==> config.mk <==
export PLATFORM = asap7
export DESIGN_NAME = arm_dp_ctrl_syn
export DESIGN_NICKNAME = d
export VERILOG_FILES = /design/src/rtl/arm_dp_ctrl_syn.sv
export SDC_FILE = /design/constraint.sdc
export NUM_CORES = 1
export LEC_CHECK = 0
export BUFFER_PORTS_ARGS = -buffer_cell BUFx2_ASAP7_75t_R
export CORE_MARGIN = 0.75
export CORE_UTILIZATION = 45
export CORNER = BC
export DETAILED_ROUTE_END_ITERATION = 7
export PLACE_DENSITY = 0.73
export SLEW_MARGIN = 20
export SYNTH_ARGS = -nofsm -noshare
export SYNTH_HDL_FRONTEND = slang
export SYNTH_SLANG_ARGS = --single-unit
export TNS_END_PERCENT = 100
==> constraint.sdc <==
# times in ps, capacitances in fF
create_clock -name clk -period 210 [get_ports clk]
set_clock_uncertainty 15 [all_clocks]
set_input_delay 21 -clock clk [delete_from_list [all_inputs] [get_ports clk]]
set_output_delay 21 -clock clk [all_outputs]
set_load 0.5 [all_outputs]
==> src/rtl/arm_dp_ctrl_syn.sv <==
// ============================================================================
// Module   : arm_dp_ctrl_syn
// Brief    : Three-state sequencer for the 4-bit ARM data-processing datapath.
// Revision : 1.0
// ============================================================================
`default_nettype none

module arm_dp_ctrl_syn (
  input  logic       clk,
  input  logic       rst,
  input  logic       instr_valid,
  output logic       instr_ready,
  input  logic [3:0] instr_cond,
  input  logic [3:0] instr_opcode,
  input  logic       instr_s,
  input  logic [2:0] instr_rd,
  input  logic [2:0] instr_rn,
  input  logic [2:0] instr_rm,
  input  logic       instr_imm_en,
  input  logic [3:0] instr_imm,
  output logic [3:0] alu_op1,
  output logic [3:0] alu_op2,
  output logic [3:0] alu_op_sel,
  input  logic [3:0] alu_out,
  input  logic [3:0] alu_flags,
  output logic       done,
  output logic       executed,
  output logic       instr_err,
  output logic [3:0] cpsr,
  input  logic       host_we,
  input  logic [2:0] host_waddr,
  input  logic [3:0] host_wdata,
  input  logic [2:0] dbg_raddr,
  output logic [3:0] dbg_rdata
);

  typedef enum logic [1:0] {
    S_IDLE = 2'd0,
    S_EXEC = 2'd1,
    S_WB   = 2'd2
  } state_e;

  state_e     state_q;
  logic [3:0] regs_q [8];
  logic [3:0] cpsr_q;
  logic [3:0] opc_q;
  logic [3:0] op1_q;
  logic [3:0] op2_q;
  logic       s_q;
  logic [2:0] rd_q;
  logic       exec_q;
  logic       err_q;
  logic       done_q;
  logic       executed_q;
  logic       instr_err_q;

  logic       accept;
  logic       illegal;
  logic       cmp_op;
  logic       arith_op;
  logic [3:0] op2_sel;

  // Condition evaluated against {N,Z,C,V}.
  function automatic logic cond_pass(input logic [3:0] c, input logic [3:0] f);
    logic n, z, cy, v;
    n  = f[3];
    z  = f[2];
    cy = f[1];
    v  = f[0];
    case (c)
      4'h0:    return z;
      4'h1:    return ~z;
      4'h2:    return cy;
      4'h3:    return ~cy;
      4'h4:    return n;
      4'h5:    return ~n;
      4'h6:    return v;
      4'h7:    return ~v;
      4'h8:    return cy & ~z;
      4'h9:    return ~cy | z;
      4'hA:    return n == v;
      4'hB:    return n != v;
      4'hC:    return ~z & (n == v);
      4'hD:    return z | (n != v);
      4'hE:    return 1'b1;
      default: return 1'b0;
    endcase
  endfunction

  assign instr_ready = (state_q == S_IDLE) & ~host_we;
  assign accept      = instr_valid & instr_ready;
  assign illegal     = instr_opcode inside {4'h5, 4'h6, 4'h7};
  assign op2_sel     = instr_imm_en ? instr_imm : regs_q[instr_rm];
  assign cmp_op      = (opc_q[3:2] == 2'b10);
  assign arith_op    = opc_q inside {4'h2, 4'h3, 4'h4, 4'hA, 4'hB};

  assign alu_op1    = op1_q;
  assign alu_op2    = op2_q;
  assign alu_op_sel = opc_q;
  assign done       = done_q;
  assign executed   = executed_q;
  assign instr_err  = instr_err_q;
  assign cpsr       = cpsr_q;
  assign dbg_rdata  = regs_q[dbg_raddr];

  always_ff @(posedge clk or posedge rst) begin
    if (rst) begin
      state_q     <= S_IDLE;
      for (int i = 0; i < 8; i++) regs_q[i] <= 4'd0;
      cpsr_q      <= 4'd0;
      opc_q       <= 4'd0;
      op1_q       <= 4'd0;
      op2_q       <= 4'd0;
      s_q         <= 1'b0;
      rd_q        <= 3'd0;
      exec_q      <= 1'b0;
      err_q       <= 1'b0;
      done_q      <= 1'b0;
      executed_q  <= 1'b0;
      instr_err_q <= 1'b0;
    end else begin
      case (state_q)
        S_IDLE: begin
          if (host_we) begin
            regs_q[host_waddr] <= host_wdata;
          end else if (accept) begin
            opc_q   <= instr_opcode;
            op1_q   <= regs_q[instr_rn];
            op2_q   <= op2_sel;
            s_q     <= instr_s;
            rd_q    <= instr_rd;
            err_q   <= illegal;
            exec_q  <= ~illegal & cond_pass(instr_cond, cpsr_q);
            state_q <= S_EXEC;
          end
        end
        S_EXEC: begin
          if (exec_q) begin
            if (!cmp_op) regs_q[rd_q] <= alu_out;
            // Logical ops keep the architectural C and V.
            if (s_q | cmp_op)
              cpsr_q <= arith_op ? alu_flags : {alu_flags[3:2], cpsr_q[1:0]};
          end
          done_q      <= 1'b1;
          executed_q  <= exec_q;
          instr_err_q <= err_q;
          state_q     <= S_WB;
        end
        S_WB: begin
          done_q      <= 1'b0;
          executed_q  <= 1'b0;
          instr_err_q <= 1'b0;
          opc_q       <= 4'd0;
          op1_q       <= 4'd0;
          op2_q       <= 4'd0;
          state_q     <= S_IDLE;
        end
        default: state_q <= S_IDLE;
      endcase
    end
  end

endmodule

`default_nettype wire

==> asap7_excerpts/config.mk <==
# Excerpt of asap7/config.mk
# The design's config.mk overrides what is set with ?=.
export DONT_USE_CELLS          = *x1p*_ASAP7* *xp*_ASAP7*
export DONT_USE_CELLS          += SDF* ICG*
export PLACE_DENSITY ?= 0.60
export MIN_ROUTING_LAYER       ?= M2
export MIN_CLK_ROUTING_LAYER   ?= M4
export MAX_ROUTING_LAYER       ?= M7
==> asap7_excerpts/tech.lef <==
# Excerpt of asap7/lef/asap7_tech_1x_201209.lef
LAYER M1
  TYPE ROUTING ;
  DIRECTION VERTICAL ;
  PITCH 0.036 ;
  WIDTH 0.018 ;
END M1
LAYER M2
  TYPE ROUTING ;
  DIRECTION HORIZONTAL ;
  WIDTH 0.018 ;
  PITCH 0.045 0.036 ;
END M2
LAYER M3
  TYPE ROUTING ;
  DIRECTION VERTICAL ;
  PITCH 0.036 ;
  WIDTH 0.018 ;
END M3
LAYER M4
  TYPE ROUTING ;
  DIRECTION HORIZONTAL ;
  PITCH 0.048 ;
  WIDTH 0.024 ;
END M4
LAYER M5
  TYPE ROUTING ;
  DIRECTION VERTICAL ;
  PITCH 0.048 ;
  WIDTH 0.024 ;
END M5
LAYER M6
  TYPE ROUTING ;
  DIRECTION HORIZONTAL ;
  PITCH 0.064 ;
  WIDTH 0.032 ;
END M6
LAYER M7
  TYPE ROUTING ;
  DIRECTION VERTICAL ;
  PITCH 0.064 ;
  WIDTH 0.032 ;
  TYPE ROUTING ;
  DIRECTION VERTICAL ;
END M7
# Excerpt of asap7/lef/asap7sc7p5t_28_R_1x_220121a.lef
SITE asap7sc7p5t
  CLASS CORE ;
  SIZE 0.054 BY 0.270 ;
END asap7sc7p5t
==> asap7_excerpts/setRC.tcl <==
# Excerpt of asap7/setRC.tcl
# Resistance in kohm and capacitance in fF, per um of wire. Final timing uses extracted values instead.
set_layer_rc -layer M2 -resistance 4.62311E-02 -capacitance 1.84542E-01
set_layer_rc -layer M3 -resistance 3.63251E-02 -capacitance 1.53955E-01
set_layer_rc -layer M4 -resistance 2.03083E-02 -capacitance 1.89434E-01
set_layer_rc -layer M5 -resistance 1.93005E-02 -capacitance 1.71593E-01
set_layer_rc -layer M6 -resistance 1.18619E-02 -capacitance 1.76146E-01
set_layer_rc -layer M7 -resistance 1.25311E-02 -capacitance 1.47030E-01
set_wire_rc -signal -resistance 3.23151E-02 -capacitance 1.73323E-01
set_wire_rc -clock -resistance 5.13971E-02 -capacitance 1.44549E-01
==> asap7_excerpts/cells.lib <==
/* An excerpt, not the whole library; the values are those that the flow read. It holds, for a
   selection of cell families, the type with the most instances after synthesis of the first run.
   Some cells of the worst setup path after layout of the first run are included. Some of that
   path's arcs have their delay table, in full. Where several tables fit an arc's edges, the slowest
   sets its delay; tables that set no delay on this path are left out. Further tables are examples,
   with their first few index points only. Units and nominal conditions, the same in each file, are
   given once. Other cells, attributes and tables are omitted. */
/* asap7/lib/NLDM/asap7sc7p5t_AO_RVT_FF_nldm_211120.lib.gz */
library (asap7sc7p5t_AO_RVT_FF_nldm_211120) {
  delay_model : table_lookup;
  capacitive_load_unit (1,ff);
  leakage_power_unit : "1pW";
  time_unit : "1ps";
  voltage_unit : "1V";
  nom_temperature : 0;
  nom_voltage : 0.77;
  operating_conditions (PVT_0P77V_0C) {
    process : 1;
    temperature : 0;
    voltage : 0.77;
  }
  power_lut_template (power_template_7x7_x1) {
    variable_1 : input_transition_time;
    variable_2 : total_output_net_capacitance;
  }
  cell (AO22x1_ASAP7_75t_R) {
    area : 0.13122;
    leakage_power () {
      value : 71.8776;
    }
    pin (Y) {
      direction : output;
      function : "(A1 * A2) + (B1 * B2)";
      internal_power () {
        related_pin : "B2";
        when : "(!A1 * !A2 * B1)";
        rise_power (power_template_7x7_x1) {
          index_1 ("5, 10, 20");
          index_2 ("0.72, 1.44");
          values ( \
            "0.130916, 0.136269", \
            "0.126474, 0.131515", \
            "0.122539, 0.12591" \
          );
        }
      }
    }
    pin (A1) {
      direction : input;
      capacitance : 0.415121;
    }
    pin (A2) {
      direction : input;
      capacitance : 0.451093;
    }
    pin (B1) {
      direction : input;
      capacitance : 0.439486;
    }
    pin (B2) {
      direction : input;
      capacitance : 0.466129;
    }
  }
}
/* asap7/lib/NLDM/asap7sc7p5t_INVBUF_RVT_FF_nldm_220122.lib.gz */
library (asap7sc7p5t_INVBUF_RVT_FF_nldm_211120) {
  cell (INVx1_ASAP7_75t_R) {
    area : 0.04374;
    leakage_power () {
      value : 32.6162;
    }
    pin (Y) {
      direction : output;
      function : "!A";
    }
    pin (A) {
      direction : input;
      capacitance : 0.683716;
    }
  }
}
/* asap7/lib/NLDM/asap7sc7p5t_OA_RVT_FF_nldm_211120.lib.gz */
library (asap7sc7p5t_OA_RVT_FF_nldm_211120) {
  lu_table_template (delay_template_7x7_x1) {
    variable_1 : input_net_transition;
    variable_2 : total_output_net_capacitance;
  }
  cell (OA211x2_ASAP7_75t_R) {
    area : 0.11664;
    pin (Y) {
      direction : output;
      function : "(A1 * B * C) + (A2 * B * C)";
      timing () {
        related_pin : "B";
        timing_sense : positive_unate;
        timing_type : combinational;
        when : "(A1 * A2 * C)";
        cell_fall (delay_template_7x7_x1) {
          index_1 ("5, 10, 20, 40, 80, 160, 320");
          index_2 ("1.44, 2.88, 5.76, 11.52, 23.04, 46.08, 92.16");
          values ( \
            "25.5709, 28.4498, 33.0229, 40.6906, 54.6497, 81.6411, 135.344", \
            "27.1545, 30.0301, 34.6137, 42.2793, 56.2518, 83.2508, 136.919", \
            "30.2822, 33.1619, 37.7473, 45.4664, 59.4371, 86.4662, 140.152", \
            "37.2423, 40.0897, 44.6696, 52.339, 66.1468, 93.1346, 146.809", \
            "48.6831, 51.7503, 56.5542, 64.3494, 78.3568, 105.297, 158.872", \
            "65.2794, 68.6959, 73.9071, 82.1731, 96.3258, 123.216, 176.919", \
            "90.0987, 93.9446, 99.7867, 108.586, 123.282, 150.49, 204.032" \
          );
        }
      }
    }
    pin (A1) {
      direction : input;
      capacitance : 0.541166;
    }
    pin (A2) {
      direction : input;
      capacitance : 0.570419;
    }
    pin (B) {
      direction : input;
      capacitance : 0.437017;
    }
    pin (C) {
      direction : input;
      capacitance : 0.447261;
    }
  }
}
/* asap7/lib/NLDM/asap7sc7p5t_SIMPLE_RVT_FF_nldm_211120.lib.gz */
library (asap7sc7p5t_SIMPLE_RVT_FF_nldm_250407) {
  lu_table_template (delay_template_7x7) {
    variable_1 : input_net_transition;
    variable_2 : total_output_net_capacitance;
  }
  cell (NAND2x1_ASAP7_75t_R) {
    area : 0.08748;
    pin (Y) {
      direction : output;
      function : "(!A) + (!B)";
      timing () {
        related_pin : "B";
        timing_sense : negative_unate;
        timing_type : combinational;
        cell_fall (delay_template_7x7) {
          index_1 ("5, 10, 20, 40, 80, 160, 320");
          index_2 ("0.72, 1.44, 2.88, 5.76, 11.52, 23.04, 46.08");
          values ( \
            "5.07962, 6.60964, 9.56679, 15.401, 26.994, 50.1675, 96.4414", \
            "6.2146, 8.04685, 11.0664, 16.9149, 28.5445, 51.6913, 98.0291", \
            "7.52647, 9.95867, 13.8238, 19.9753, 31.6101, 54.7895, 101.113", \
            "9.01385, 12.2779, 17.3905, 25.3686, 37.7962, 60.9974, 107.375", \
            "10.4924, 14.7092, 21.5665, 32.2384, 48.427, 73.4517, 119.847", \
            "11.2839, 16.9624, 26.0131, 40.2937, 61.8858, 94.5008, 144.766", \
            "10.0819, 17.6799, 29.8127, 48.5209, 77.6413, 121.129, 186.739" \
          );
        }
      }
    }
    pin (A) {
      direction : input;
      capacitance : 1.07898;
    }
    pin (B) {
      direction : input;
      capacitance : 1.08055;
    }
  }
}
/* asap7/lib/NLDM/asap7sc7p5t_SEQ_RVT_FF_nldm_220123.lib */
library (asap7sc7p5t_SEQ_RVT_FF_nldm_220123) {
  power_lut_template (passive_power_template_7x1) {
    variable_1 : input_transition_time;
  }
  cell (DFFASRHQNx1_ASAP7_75t_R) {
    area : 0.37908;
    leakage_power () {
      value : 190.671;
    }
    pin (QN) {
      direction : output;
      function : "IQN";
    }
    pin (CLK) {
      direction : input;
      capacitance : 0.503152;
      internal_power () {
        when : "(!D * !RESETN * !SETN * !QN)";
        rise_power (passive_power_template_7x1) {
          index_1 ("5, 10, 20");
          values ( \
            "0.3345, 0.32966, 0.324972" \
          );
        }
      }
    }
    pin (D) {
      direction : input;
      capacitance : 0.623429;
    }
    pin (RESETN) {
      direction : input;
      capacitance : 0.802909;
    }
    pin (SETN) {
      direction : input;
      capacitance : 1.16446;
    }
    ff (IQN,IQNN) {
      clear : "!SETN";
      clocked_on : "CLK";
      next_state : "!D";
      preset : "!RESETN";
    }
  }
}
== Yosys cells after proc, flatten, opt, wreduce, memory -nomap -nowiden ==
Cells that the tools add are included.

* Word-level logic and storage cells: 133
* Input port bits: 45
* Flip-flop bits (word level): 59

* Multiplexer cells: 39
* Reduce and logical (&&, ||, !) cells: 15
* Bitwise operators: 19
* Equal/unequal tests: 32
* Magnitude comparators: 7

{| class="wikitable"
|+ Operators by type and width
! kind !! count
|-
| $mux 32 || 3
|-
| $bwmux 32 || 2
|-
| $pmux 32 s2 || 1
|-
| $mux 4 || 15
|-
| $bmux 4 s3 || 3
|-
| $eq 4x4->1 const B || 9
|-
| $eq 4x3->1 const B || 8
|-
| $demux 4 s3 || 2
|-
| $pmux 4 s2 || 3
|-
| $ge 4x4->1 const B || 5
|-
| $not 3->4 || 5
|-
| $eq 4x2->1 const B || 4
|-
| $pmux 1 s15 || 1
|-
| $ne 2x2->1 const B || 5
|-
| $reduce_and 3->1 || 3
|-
| $lt 4x1->1 const B || 2
|-
| $reduce_and 4->1 || 2
|-
| $not 1->1 || 6
|-
| $pmux 1 s2 || 3
|-
| $reduce_bool 2->1 || 3
|-
| $and 1x1->1 || 5
|-
| $reduce_bool 5->1 || 1
|-
| $eq 2x2->1 const B || 2
|-
| $eq 4x1->1 const B || 1
|-
| 12 further kinds || 18
|}

== Logic depth before layout (Yosys ltp) ==
Gate-level depths: netlist of the first run.

* Word-level depth: 9
* Gate-level depth with buffers: 7
* Depth with buffers taken out: 6

== Worst setup path before layout of the first run ==
No wires, ideal clock.

* Path type: register to register
* From: register state_q[0]
* To: register regs_q[4] (netlist bit)
* Library setup time: 14.8 ps
* Stages on the path, launching flop included: 8
* Buffers on the path: 2
* Clock period less this slack: 186.8 ps
* Setup slack: 23.2 ps
* Data required time: 180.2 ps
* Data arrival time: 156.9 ps
* Cell sequence: DFFASRHQNx1 BUFx6f INVx6 OA211x2 OA21x2 BUFx6f OAI21x1 AO22x1

* Word-level cells in the longest chain between the ends: 3

{| class="wikitable"
|+ RTL lines
! what !! RTL line !! text
|-
| start, declared || 43 || <nowiki>state_e state_q;</nowiki>
|-
| start signal, assigned || 108 || <nowiki>state_q <= S_IDLE;</nowiki>
|-
| start signal, assigned || 134 || <nowiki>state_q <= S_EXEC;</nowiki>
|-
| start signal, assigned || 147 || <nowiki>state_q <= S_WB;</nowiki>
|-
| $eq 2x1->1 / $logic_not 2->1 (equally long branches) || 122 || <nowiki>case (state_q)</nowiki>
|-
| $ne 2x2->1 (no source line) / $reduce_bool 2->1 (equally long branches) || -- ||
|-
| $reduce_and 4->1 (no source line) || -- ||
|-
| end signal, assigned by index || 125 || <nowiki>regs_q[host_waddr] <= host_wdata;</nowiki>
|-
| end signal, assigned by index || 139 || <nowiki>if (!cmp_op) regs_q[rd_q] <= alu_out;</nowiki>
|-
| end, declared || 44 || <nowiki>logic [3:0] regs_q [8];</nowiki>
|}

Parallel ways exist; a longest one is shown, timed or not.
A chain may end at the register's enable or synchronous reset.

== Worst setup path in the final report of the first run ==
* From: register regs_q[3] (netlist bit)
* To: output dbg_rdata[3]

* Word-level cells in the longest chain between the ends: 3

{| class="wikitable"
|+ RTL lines
! what !! RTL line !! text
|-
| $bmux 4 s3 || 104 || <nowiki>assign dbg_rdata = regs_q[dbg_raddr];</nowiki>
|-
| $mux 4 (implied by the code) (2 in a row) || 104 ||
|-
| end, declared || 34 || <nowiki>output logic [3:0] dbg_rdata</nowiki>
|}

Every way passes these cells. The select of a mux whose other input is x is not followed.

== Use of the excerpt's cells after synthesis of the first run ==
{| class="wikitable"
|+ Cells by type
! library cell !! count !! area of all instances (um^2)
|-
| INVx1 || 81 || 3.543
|-
| AO22x1 || 60 || 7.873
|-
| DFFASRHQNx1 || 59 || 22.366
|-
| NAND2x1 || 50 || 4.374
|-
| OA211x2 || 43 || 5.016
|-
| other types (24) || 170 || 16.825
|-
| all cells || 463 || 59.997
|}

== Cell delays on the worst setup path of the routed design of the first run ==
Extracted parasitics: loads include the wires, and delays are computed at the effective capacitance, not at the whole load.

* Path type: register to output
* Launch clock arrival: 46.6 ps

{| class="wikitable"
|+ Arc by arc
! library cell !! timing arc !! transitions !! wire delay to the input (ps) !! input transition (ps) !! fanout !! load capacitance (fF) !! arc delay (ps)
|-
| DFFASRHQNx1 || CLK->QN || rise->rise || 0.0 || 16.8 || 2 || 3.42 || 51.2
|-
| NAND2x1 || B->Y || rise->fall || 0.8 || 31.3 || 1 || 0.56 || 7.7
|-
| OA211x2 || B->Y || fall->fall || 0.0 || 11.6 || 1 || 0.74 || 26.3
|-
| OR3x1 || B->Y || fall->fall || 0.1 || 9.5 || 1 || 1.31 || 22.1
|-
| OA21x2 || B->Y || fall->fall || 0.3 || 11.7 || 1 || 0.71 || 13.6
|-
| BUFx3 || A->Y || fall->fall || 0.0 || 6.2 || 1 || 0.76 || 11.8
|}

* Data arrival time: 180.5 ps
* Data required time: 174.0 ps
* Setup slack: -6.5 ps

==> impl_metrics.json, run 1 <==
{
  "final_min_period_over_clock_period_pct": 103.1,
  "die-width_um": 13.05,
  "timing.setup.tns_ps": -16.75,
  "critPathMaxFanout": 2,
  "wl_mm": 1.464,
  "finish.net_count": 720,
  "dp.final_hpwl_mm": 1.081,
  "async_flop_share_pct": 100.0,
  "synth_adder_area_share_pct": 0.2187,
  "grt_pass1_wl_mm": 2.285,
  "yosys_most_used_dff": "DFFASRHQNx1",
  "wl_m3_um": 742,
  "cp_data_arrival_time_ps": 181,
  "dr.first_iter.drc_count": 166,
  "layout_min_cycle_time_ps": 216.5,
  "m4RoutedLength_um": 146,
  "synth-seq-area-share_pct": 37.28,
  "leakagePower_nw": 38.61,
  "pin_count_of_the_biggest_net_entering_global_routing": 60,
  "violations": "setup timing",
  "detail_route.vias_per_cell": 6.914,
  "synth_comb_area_leader": "compound AO/OA/AOI/OAI gates",
  "synth_compound_gate_area_share_pct": 35.46,
  "final_layout_size_suffix_gt1_share_pct": 39.56,
  "synth_seq_cells": 59,
  "route.detailed.drc": 0,
  "coreArea_um2": 130.4,
  "regToRegEndpoint": "regs_q[13]$_DFFE_PP0P_",
  "port_buffers": 68,
  "gp_routability_congestion": 0.5622,
  "worst_slew_pin_slew_ps": 99.50,
  "max-clock-path-buffers": 2,
  "antenna_cells_inserted": 0,
  "max_cap_viol_count": 0,
  "maxSlewViolCount": 0,
  "post_layout_power_mw": 1.795,
  "fin_ws_ps": -6.534,
  "timing.reg2reg.worst_path_depth": 6,
  "clock_tree_from_tritoncts": "done",
  "ys.warnings.count": 1,
  "crit_path_start_kind": "flop",
  "ys_top_cells_by_area": "DFFASRHQNx1 (37%), AO22x1 (13%), OA211x2 (8.4%)",
  "setup_viol_count_final": 4,
  "synth_top_cell_area_share_pct": 37.28,
  "hold_path_startpoint": "alu_flags[0]",
  "dieArea_um2": 170.2,
  "synth_xor_xnor_area_share_pct": 0.5346,
  "worstSetupPathType": "reg -> out",
  "max_slew_margin_pct": 68.91,
  "synth-simple-area-share_pct": 17.13,
  "num_vias": 5282,
  "die_h_um": 13.05,
  "r2r_slack_ps": 5,
  "globalRoute.totalOverflow": 0,
  "area.growth.synth_to_final_pct": 29.40,
  "critical_path_required_ps": 174,
  "worst_ir_drop_vdd_mv": 6.163,
  "final_hold_viol_count": 0,
  "synth.avg_cell_area_um2": 0.1296,
  "number_of_global_route_vias_before_repair": 4829,
  "synthDistinctLibCells": 29,
  "synthTopCellsByCount": "INVx1 (81), AO22x1 (60), DFFASRHQNx1 (59)",
  "clock-root-buffer": "BUFx4",
  "pre_cts_slack_ps": 6.879,
  "worstSetupEndpointType": "primary output",
  "syn-cell-area_um2": 60.00,
  "status": "complete, but fails checks",
  "clk_pin_slew_ps": 17,
  "num_rows": 42,
  "worst_hold_path_class": "in -> reg",
  "max_freq_mhz": 4618,
  "boundaryPins": 69,
  "powerDensity_nw_per_um2": 23120,
  "clk-insertion-delay-late_ps": 47,
  "synth_most_common_cell": "INVx1",
  "syn_inst": 463,
  "cts_buffers": 9,
  "detailedRoute.firstPassIterationCount": 4,
  "postRouteAntennaNets": 0,
  "worst_hold_depth": 6,
  "synth.largest_area_cell": "DFFASRHQNx1",
  "grt_setup_unrepaired": "yes",
  "gr-usage-all-layers_pct": 10.86,
  "startpoint_of_the_most_critical_register_to_register_path": "state_q[0]$_DFFE_PP0P_",
  "wl_m2_um": 537,
  "wl_per_cell_um": 1.916,
  "final_core_util_pct": 59.52,
  "clk_sink_count": 59,
  "cts_htree_levels": 3,
  "top_layer_used": "M5",
  "min_to": "cpsr[0]$_DFFE_PP0P_",
  "initial_core_utilization_pct": 46.00
}
## placed cells by master, fill, tap and decap left out, types with 2 or more instances in the layout
cell type and instances:
NOR2x1 10, OA211x2 43, INVx2 2, AND4x1 9, INVx1 80, TIEHIx1 59
DFFASRHQNx1 59, AO32x1 18, AOI211x1 4, OAI21x1 9, AOI21x1 2, AND2x2 9
BUFx2 128, AND3x1 10, OA21x2 20, OR3x1 16, AO22x1 60, BUFx4 9
OR2x2 8, NAND2x1 50, XNOR2x2 2, AO21x1 23, INVx4 2, BUFx6f 6
INVx3 2, BUFx3 31
## metrics by stage
step / hold slack (ps) / cell area, µm² / instances
2_1_floorplan: 10.54 / 62.53 / 521
3_3_place_gp: 22.43 / 69.59 / 666
3_5_place_dp: 22.61 / 69.59 / 666
4_1_cts: 0.3845 / 76.78 / 755
5_1_grt: 0.9002 / 77.64 / 764
6_report: 2.511 / 77.64 / 764
## where the power goes
| group | switching, mW | total, mW | leakage, nW | internal [mW] |
|---|---|---|---|---|
| Sequential | 0.102 | 0.654 | 6.69 | 0.552 |
| Clock | 0.172 | 0.326 | 1.27 | 0.154 |
| Combinational | 0.367 | 0.814 | 30.6 | 0.447 |
| Total | 0.642 | 1.79 | 38.6 | 1.15 |
## area by class of cell
| type | instances | area [µm²] |
|---|---|---|
| fillers | 692 | 52.79 |
| clock inverters | 5 | 0.4228 |
| flip-flops and latches | 59 | 22.37 |
| well taps | 84 | 2.449 |
| tie cells | 59 | 2.581 |
| multi-input cells | 299 | 32.02 |
| repair buffers | 164 | 12.85 |
| clock buffers | 11 | 1.225 |
| inverters | 83 | 3.732 |
## cell families after synthesis
group	Yosys count
XOR/XNOR	2
AO/OA/AOI/OAI	181
adder cells (fa/ha/maj)	1
other	1
AND/OR/NAND/NOR	115
flip-flops	59
buffers and inverters	104
## how the worst max path moves through the flow
stage                                 from                endpoint  cells after the start
floorplan           state_q[0]$_DFFE_PP0P_   regs_q[4]$_DFFE_PP0P_                      7
global placement    state_q[0]$_DFFE_PP0P_  regs_q[26]$_DFFE_PP0P_                      6
detailed placement  state_q[0]$_DFFE_PP0P_  regs_q[24]$_DFFE_PP0P_                      6
CTS                  regs_q[3]$_DFFE_PP0P_            dbg_rdata[3]                      5
global route         regs_q[0]$_DFFE_PP0P_            dbg_rdata[0]                      5
finish               regs_q[3]$_DFFE_PP0P_            dbg_rdata[3]                      5
## flip-flops by register name, summed over array words and instances (netlist names)
register	count
state_q	2
alu_op_sel	4
regs_q	32
rd_q	3
s_q	1
done	1
exec_q	1
alu_op1	4
executed	1
instr_err	1
cpsr	4
err_q	1
alu_op2	4
## what timing repair did
item | CTS | global route
cloned | 0 | 0
hold buffers | 62 | 1
hold endpoints to repair | 113 | 4
setup buffers | 11 | 8
pin swaps | 12 | 7
resized for setup | 4 | 2
endpoints found under the setup margin | 4 | 19
## worst max-delay path: stages (launching register included)
cell         delay (ps)
DFFASRHQNx1          51
NAND2x1               8
OA211x2              26
OR3x1                22
OA21x2               14
BUFx3                12
## metal layers
metal	vias to the layer above	global-route usage (%)
M3	346	22.63
M5	0	3.028
M7	-	0
M6	0	0
M4	50	2.658
M2	2860	24.61
M1	2026	-
(Power assumes the default switching activity.)
==> run 2, diff against run 1 <==
Settings changed: CORE_UTILIZATION 45 to 53, PLACE_DENSITY 0.73 to 0.85, SKIP_CTS_REPAIR_TIMING set to 1.
Clock period 210 ps to 190 ps, I/O delays scaled along.
==> impl_metrics.json, run 2 (synthesis results as in run 1) <==
{
  "status": "complete, but fails checks",
  "violations": "setup timing",
  "clock-root-buffer": "BUFx2",
  "clk-insertion-delay-late_ps": 46,
  "area.growth.synth_to_final_pct": 33.95,
  "max-clock-path-buffers": 2,
  "maxSlewViolCount": 0,
  "num_vias": 5647,
  "powerDensity_nw_per_um2": 25780,
  "most_common_cell_after_layout_fill_and_taps_aside": "BUFx2",
  "timing.setup.tns_ps": -572.3,
  "fin_ws_ps": -24.94,
  "wl_per_cell_um": 2.038,
  "worst_hold_depth": 6,
  "max_cap_viol_count": 0,
  "dp.final_hpwl_mm": 1.107,
  "gr-usage-all-layers_pct": 11.40,
  "r2r_slack_ps": -14,
  "dr.first_iter.drc_count": 106,
  "max_freq_mhz": 4652,
  "crit_buf_inv": 1,
  "worst_slew_pin_slew_ps": 79.29,
  "postRouteAntennaNets": 0,
  "startpoint_of_the_most_critical_register_to_register_path": "state_q[0]$_DFFE_PP0P_",
  "cp_data_arrival_time_ps": 181,
  "globalRoute.totalOverflow": 0,
  "critical_path_required_ps": 156,
  "layout.cells.most_common_list": "BUFx2 (140), INVx1 (78), AO22x1 (59), DFFASRHQNx1 (59), TIEHIx1 (59)",
  "number_of_global_route_vias_before_repair": 4685,
  "min_to": "cpsr[0]$_DFFE_PP0P_",
  "clk_sink_count": 59,
  "dieArea_um2": 147.4,
  "fillerInstances": 489,
  "port_buffers": 68,
  "pin_count_of_the_biggest_net_entering_global_routing": 29,
  "worst_path_dominant_cell_family": "flip-flops",
  "worstSetupEndpointType": "primary output",
  "largest_register": "regs_q",
  "clock_tree_from_tritoncts": "done",
  "worst_ir_drop_vdd_mv": 8.339,
  "timing.reg2reg.worst_path_depth": 7,
  "critPathMaxFanout": 3,
  "initial_core_utilization_pct": 53.83,
  "gp_routability_congestion": 0.5768,
  "num_rows": 39,
  "multi_input_comb_area_um2": 32.46,
  "final_hold_viol_count": 0,
  "seqCellArea_um2": 22.37,
  "largest_reg_flops": 32,
  "wl_mm": 1.596,
  "die-width_um": 12.14,
  "antenna_cells_inserted": 0,
  "die_h_um": 12.14,
  "crit_path_start_kind": "flop",
  "leakagePower_nw": 41.28,
  "cpMaxStageDelayCell": "DFFASRHQNx1",
  "worstSetupPathDepth": 5,
  "grt_pass1_wl_mm": 2.185,
  "grt_setup_unrepaired": "yes",
  "final_min_period_over_clock_period_pct": 113.1,
  "hold_path_startpoint": "alu_flags[0]",
  "route.detailed.drc": 0,
  "coreArea_um2": 111.5,
  "layout_min_cycle_time_ps": 214.9,
  "detailedRoute.firstPassIterationCount": 4,
  "detail_route.vias_per_cell": 7.212,
  "regToRegEndpoint": "regs_q[29]$_DFFE_PP0P_",
  "layout.cell_area.non_filler_um2": 80.37,
  "postPlaceCellArea_um2": 70.79,
  "cts_buffers": 9,
  "boundaryPins": 69,
  "worst_hold_path_class": "in -> reg",
  "post_layout_power_mw": 2.072,
  "crit_path_cell_trace": "NAND2x1, OA211x2, OR3x1, OA21x2, BUFx3",
  "setup_viol_count_final": 55,
  "final_core_util_pct": 72.11,
  "worstSetupPathType": "reg -> out",
  "max_stage_delay_ps": 53,
  "cts_htree_levels": 3,
  "clk_pin_slew_ps": 24,
  "finish.net_count": 745,
  "max_slew_margin_pct": 75.22,
  "final_layout_size_suffix_gt1_share_pct": 42.84
}
[run 2: cell count changes in the layout (fill, tap and decap cells not counted), sizes merged]
cell	previous run	this run
NAND2	51	52
AO21	24	25
INV	88	84
BUF	175	202
[run 2: metal layers]
| layer | wire (µm) | GRT usage (%) | part of all wire, % | vias to the layer above |
|---|---|---|---|---|
| M7 | 0 | 0 | 0 | - |
| M6 | 0 | 0 | 0 | 0 |
| M5 | 37 | 2.674 | 2.3 | 0 |
| M4 | 234 | 3.065 | 15 | 55 |
| M3 | 846 | 24.06 | 53 | 500 |
| M2 | 477 | 25.77 | 30 | 3013 |
| M1 | - | - | - | 2079 |
[run 2: final cells by class]
cell class                      instances  share of cell area (%)
Clock inverter                          1                  0.1089
Clock buffer                           15                   2.358
Sequential cell                        59                   27.83
Inverter                               83                   4.699
Timing Repair Buffer                  187                   18.58
Tie cell                               59                   3.211
Multi-Input combinational cell        301                   40.38
Tap cell                               78                   2.830
[run 2: how the worst max path moves through the flow]
stage | from | to | slack, ps
floorplan | state_q[0]$_DFFE_PP0P_ | regs_q[4]$_DFFE_PP0P_ | 3
detailed placement | instr_rm[0] | alu_op2[2]$_DFFE_PP0P_ | -3
finish | regs_q[8]$_DFFE_PP0P_ | dbg_rdata[0] | -25
global route | regs_q[10]$_DFFE_PP0P_ | dbg_rdata[2] | -30
global placement | instr_rm[0] | alu_op2[1]$_DFFE_PP0P_ | -0.7
CTS | regs_q[10]$_DFFE_PP0P_ | dbg_rdata[2] | -31
[run 2: report_power, final]
group / switching [mW] / leakage, nW / internal, mW
logic: 0.413 / 32.9 / 0.508
registers: 0.120 / 6.69 / 0.607
clock network: 0.175 / 1.64 / 0.249
total: 0.707 / 41.3 / 1.36
[run 2: worst register-to-register path, stage delays in order (launching register included)]
cell and delay (ps):
DFFASRHQNx1 46, BUFx3 19, INVx6 8, OA211x2 27
OA21x2 25, BUFx6f 19, OAI21x1 11, AO22x1 19
[run 2: through the flow]
step	hold WS, ps	cells	worst slack (ps)
after detailed placement	20.86	675	-3.345
after global routing	0.9694	783	-29.96
after CTS	-30.07	691	-31.46
after floorplan	8.541	521	3.219
final	1.350	783	-24.94
after global placement	20.40	675	-0.6520
==> run 3, diff against run 2 <==
Settings changed: CORE_MARGIN 0.75 to 1.
==> impl_metrics.json, run 3 (synthesis results as in run 1) <==
{
  "worst_ir_drop_vdd_mv": 8.332,
  "clk_sink_count": 59,
  "max_cap_viol_count": 0,
  "dp.final_hpwl_mm": 1.106,
  "globalRoute.totalOverflow": 0,
  "dieArea_um2": 159.7,
  "final_hold_viol_count": 1,
  "detailedRoute.firstPassIterationCount": 2,
  "critPathMaxFanout": 3,
  "wl_per_cell_um": 1.983,
  "grt_pass1_wl_mm": 2.163,
  "fin_ws_ps": -25.44,
  "max_freq_mhz": 4642,
  "pin_count_of_the_biggest_net_entering_global_routing": 33,
  "detail_route.vias_per_cell": 7.170,
  "coreArea_um2": 111.5,
  "crit_path_start_kind": "flop",
  "final_cells": 778,
  "area.growth.synth_to_final_pct": 33.15,
  "worst_hold_path_class": "in -> async",
  "worstSetupPathType": "reg -> out",
  "dr.first_iter.drc_count": 150,
  "clock_tree_from_tritoncts": "done",
  "cts_buffers": 9,
  "grt_setup_unrepaired": "yes",
  "route.detailed.drc": 0,
  "antenna_cells_inserted": 0,
  "worst_slew_pin_slew_ps": 77.88,
  "fillerInstances": 506,
  "leakagePower_nw": 40.76,
  "clk_pin_slew_ps": 23,
  "powerDensity_nw_per_um2": 25630,
  "clock-root-buffer": "BUFx2",
  "clk-insertion-delay-late_ps": 46,
  "max_slew_margin_pct": 75.66,
  "largest_register": "regs_q",
  "final_layout_size_suffix_gt1_share_pct": 41.86,
  "final_min_period_over_clock_period_pct": 113.4,
  "r2r_slack_ps": -14,
  "critical_path_required_ps": 156,
  "gp_routability_congestion": 0.5571,
  "layout_min_cycle_time_ps": 215.4,
  "gr-usage-all-layers_pct": 10.34,
  "finish.net_count": 740,
  "most_common_cell_after_layout_fill_and_taps_aside": "BUFx2",
  "num_vias": 5578,
  "wl_mm": 1.543,
  "number_of_global_route_vias_before_repair": 4590,
  "place.detailed.instances": 675,
  "largest_reg_flops": 32,
  "postRouteAntennaNets": 0,
  "port_buffers": 68,
  "cp_data_arrival_time_ps": 181,
  "fin_worst_hold_slack_ps": -0.1948,
  "cts_htree_levels": 3,
  "status": "complete, but fails checks",
  "die_h_um": 12.64,
  "boundaryPins": 69,
  "die-width_um": 12.64,
  "violations": "hold timing, setup timing",
  "worstSetupEndpointType": "primary output",
  "pre_cts_slack_ps": -5.205,
  "setup_viol_count_final": 48,
  "num_rows": 39,
  "initial_core_utilization_pct": 53.83,
  "maxSlewViolCount": 0,
  "layout.cells.most_common_list": "BUFx2 (140), INVx1 (81), AO22x1 (60), DFFASRHQNx1 (59), TIEHIx1 (59)",
  "max-clock-path-buffers": 2
}
[run 3: cell count changes in the layout (fill, tap and decap cells not counted), moves of 2 or more]
cell | previous run | this run
BUFx8 | 0 | 2
BUFx3 | 49 | 43
INVx2 | 3 | 1
INVx1 | 78 | 81
BUFx12 | 5 | 3
[run 3: final timing paths]
| check | startpoint | endpoint | depth (start not counted) |
|---|---|---|---|
| max in group asynchronous | rst | regs_q[25]$_DFFE_PP0P_ | 5 |
| min reg2reg | err_q$_DFFE_PP0P_ | err_q$_DFFE_PP0P_ | 1 |
| min | rst | executed$_DFFE_PP0P_ | 5 |
| max reg2reg | state_q[0]$_DFFE_PP0P_ | regs_q[22]$_DFFE_PP0P_ | 6 |
| max | regs_q[10]$_DFFE_PP0P_ | dbg_rdata[2] | 5 |
| min in group clk | alu_out[1] | regs_q[13]$_DFFE_PP0P_ | 4 |
[run 3: layout make-up]
cell class	instances	area, µm²	share of cell area (%)
Clock buffer	14	1.706	2.135
Clock inverter	2	0.1458	0.1825
Inverter	83	3.718	4.654
Multi-Input combinational cell	299	32.35	40.50
Sequential cell	59	22.37	28.00
Tap cell	78	2.274	2.847
Tie cell	59	2.581	3.231
Timing Repair Buffer	184	14.74	18.45
[run 3: worst max-delay path, stage by stage (launching register included)]
cell	delay, ps
DFFASRHQNx1	53
NAND2x1	8
OA211x2	27
OR3x1	22
OA21x2	14
BUFx3	12
[run 3: stage by stage]
step / power, mW / TNS, ps / utilization [%] / area, µm²
detailed placement: 1.541 / -130.0 / 63.51 / 70.79
global route: 2.103 / -602.9 / 71.68 / 79.88
floorplan: 1.326 / 0 / - / 62.53
CTS: 1.929 / -407.7 / 65.18 / 72.64
global placement: 1.523 / -56.47 / 63.51 / 70.79
finish: 2.047 / -469.1 / 71.68 / 79.88
[run 3: layer usage]
layer | GRT usage, % | wire length, µm | vias to the layer above
M7 | 0 | 0 | -
M6 | 0 | 0 | 0
M5 | 2.956 | 50 | 0
M4 | 2.639 | 189 | 62
M3 | 21.98 | 815 | 453
M2 | 22.76 | 487 | 2997
M1 | - | - | 2066
[run 3: power breakdown]
part	switching [mW]	internal [mW]
sequential	0.118	0.607
combinational	0.410	0.511
clock	0.180	0.221
total	0.708	1.34
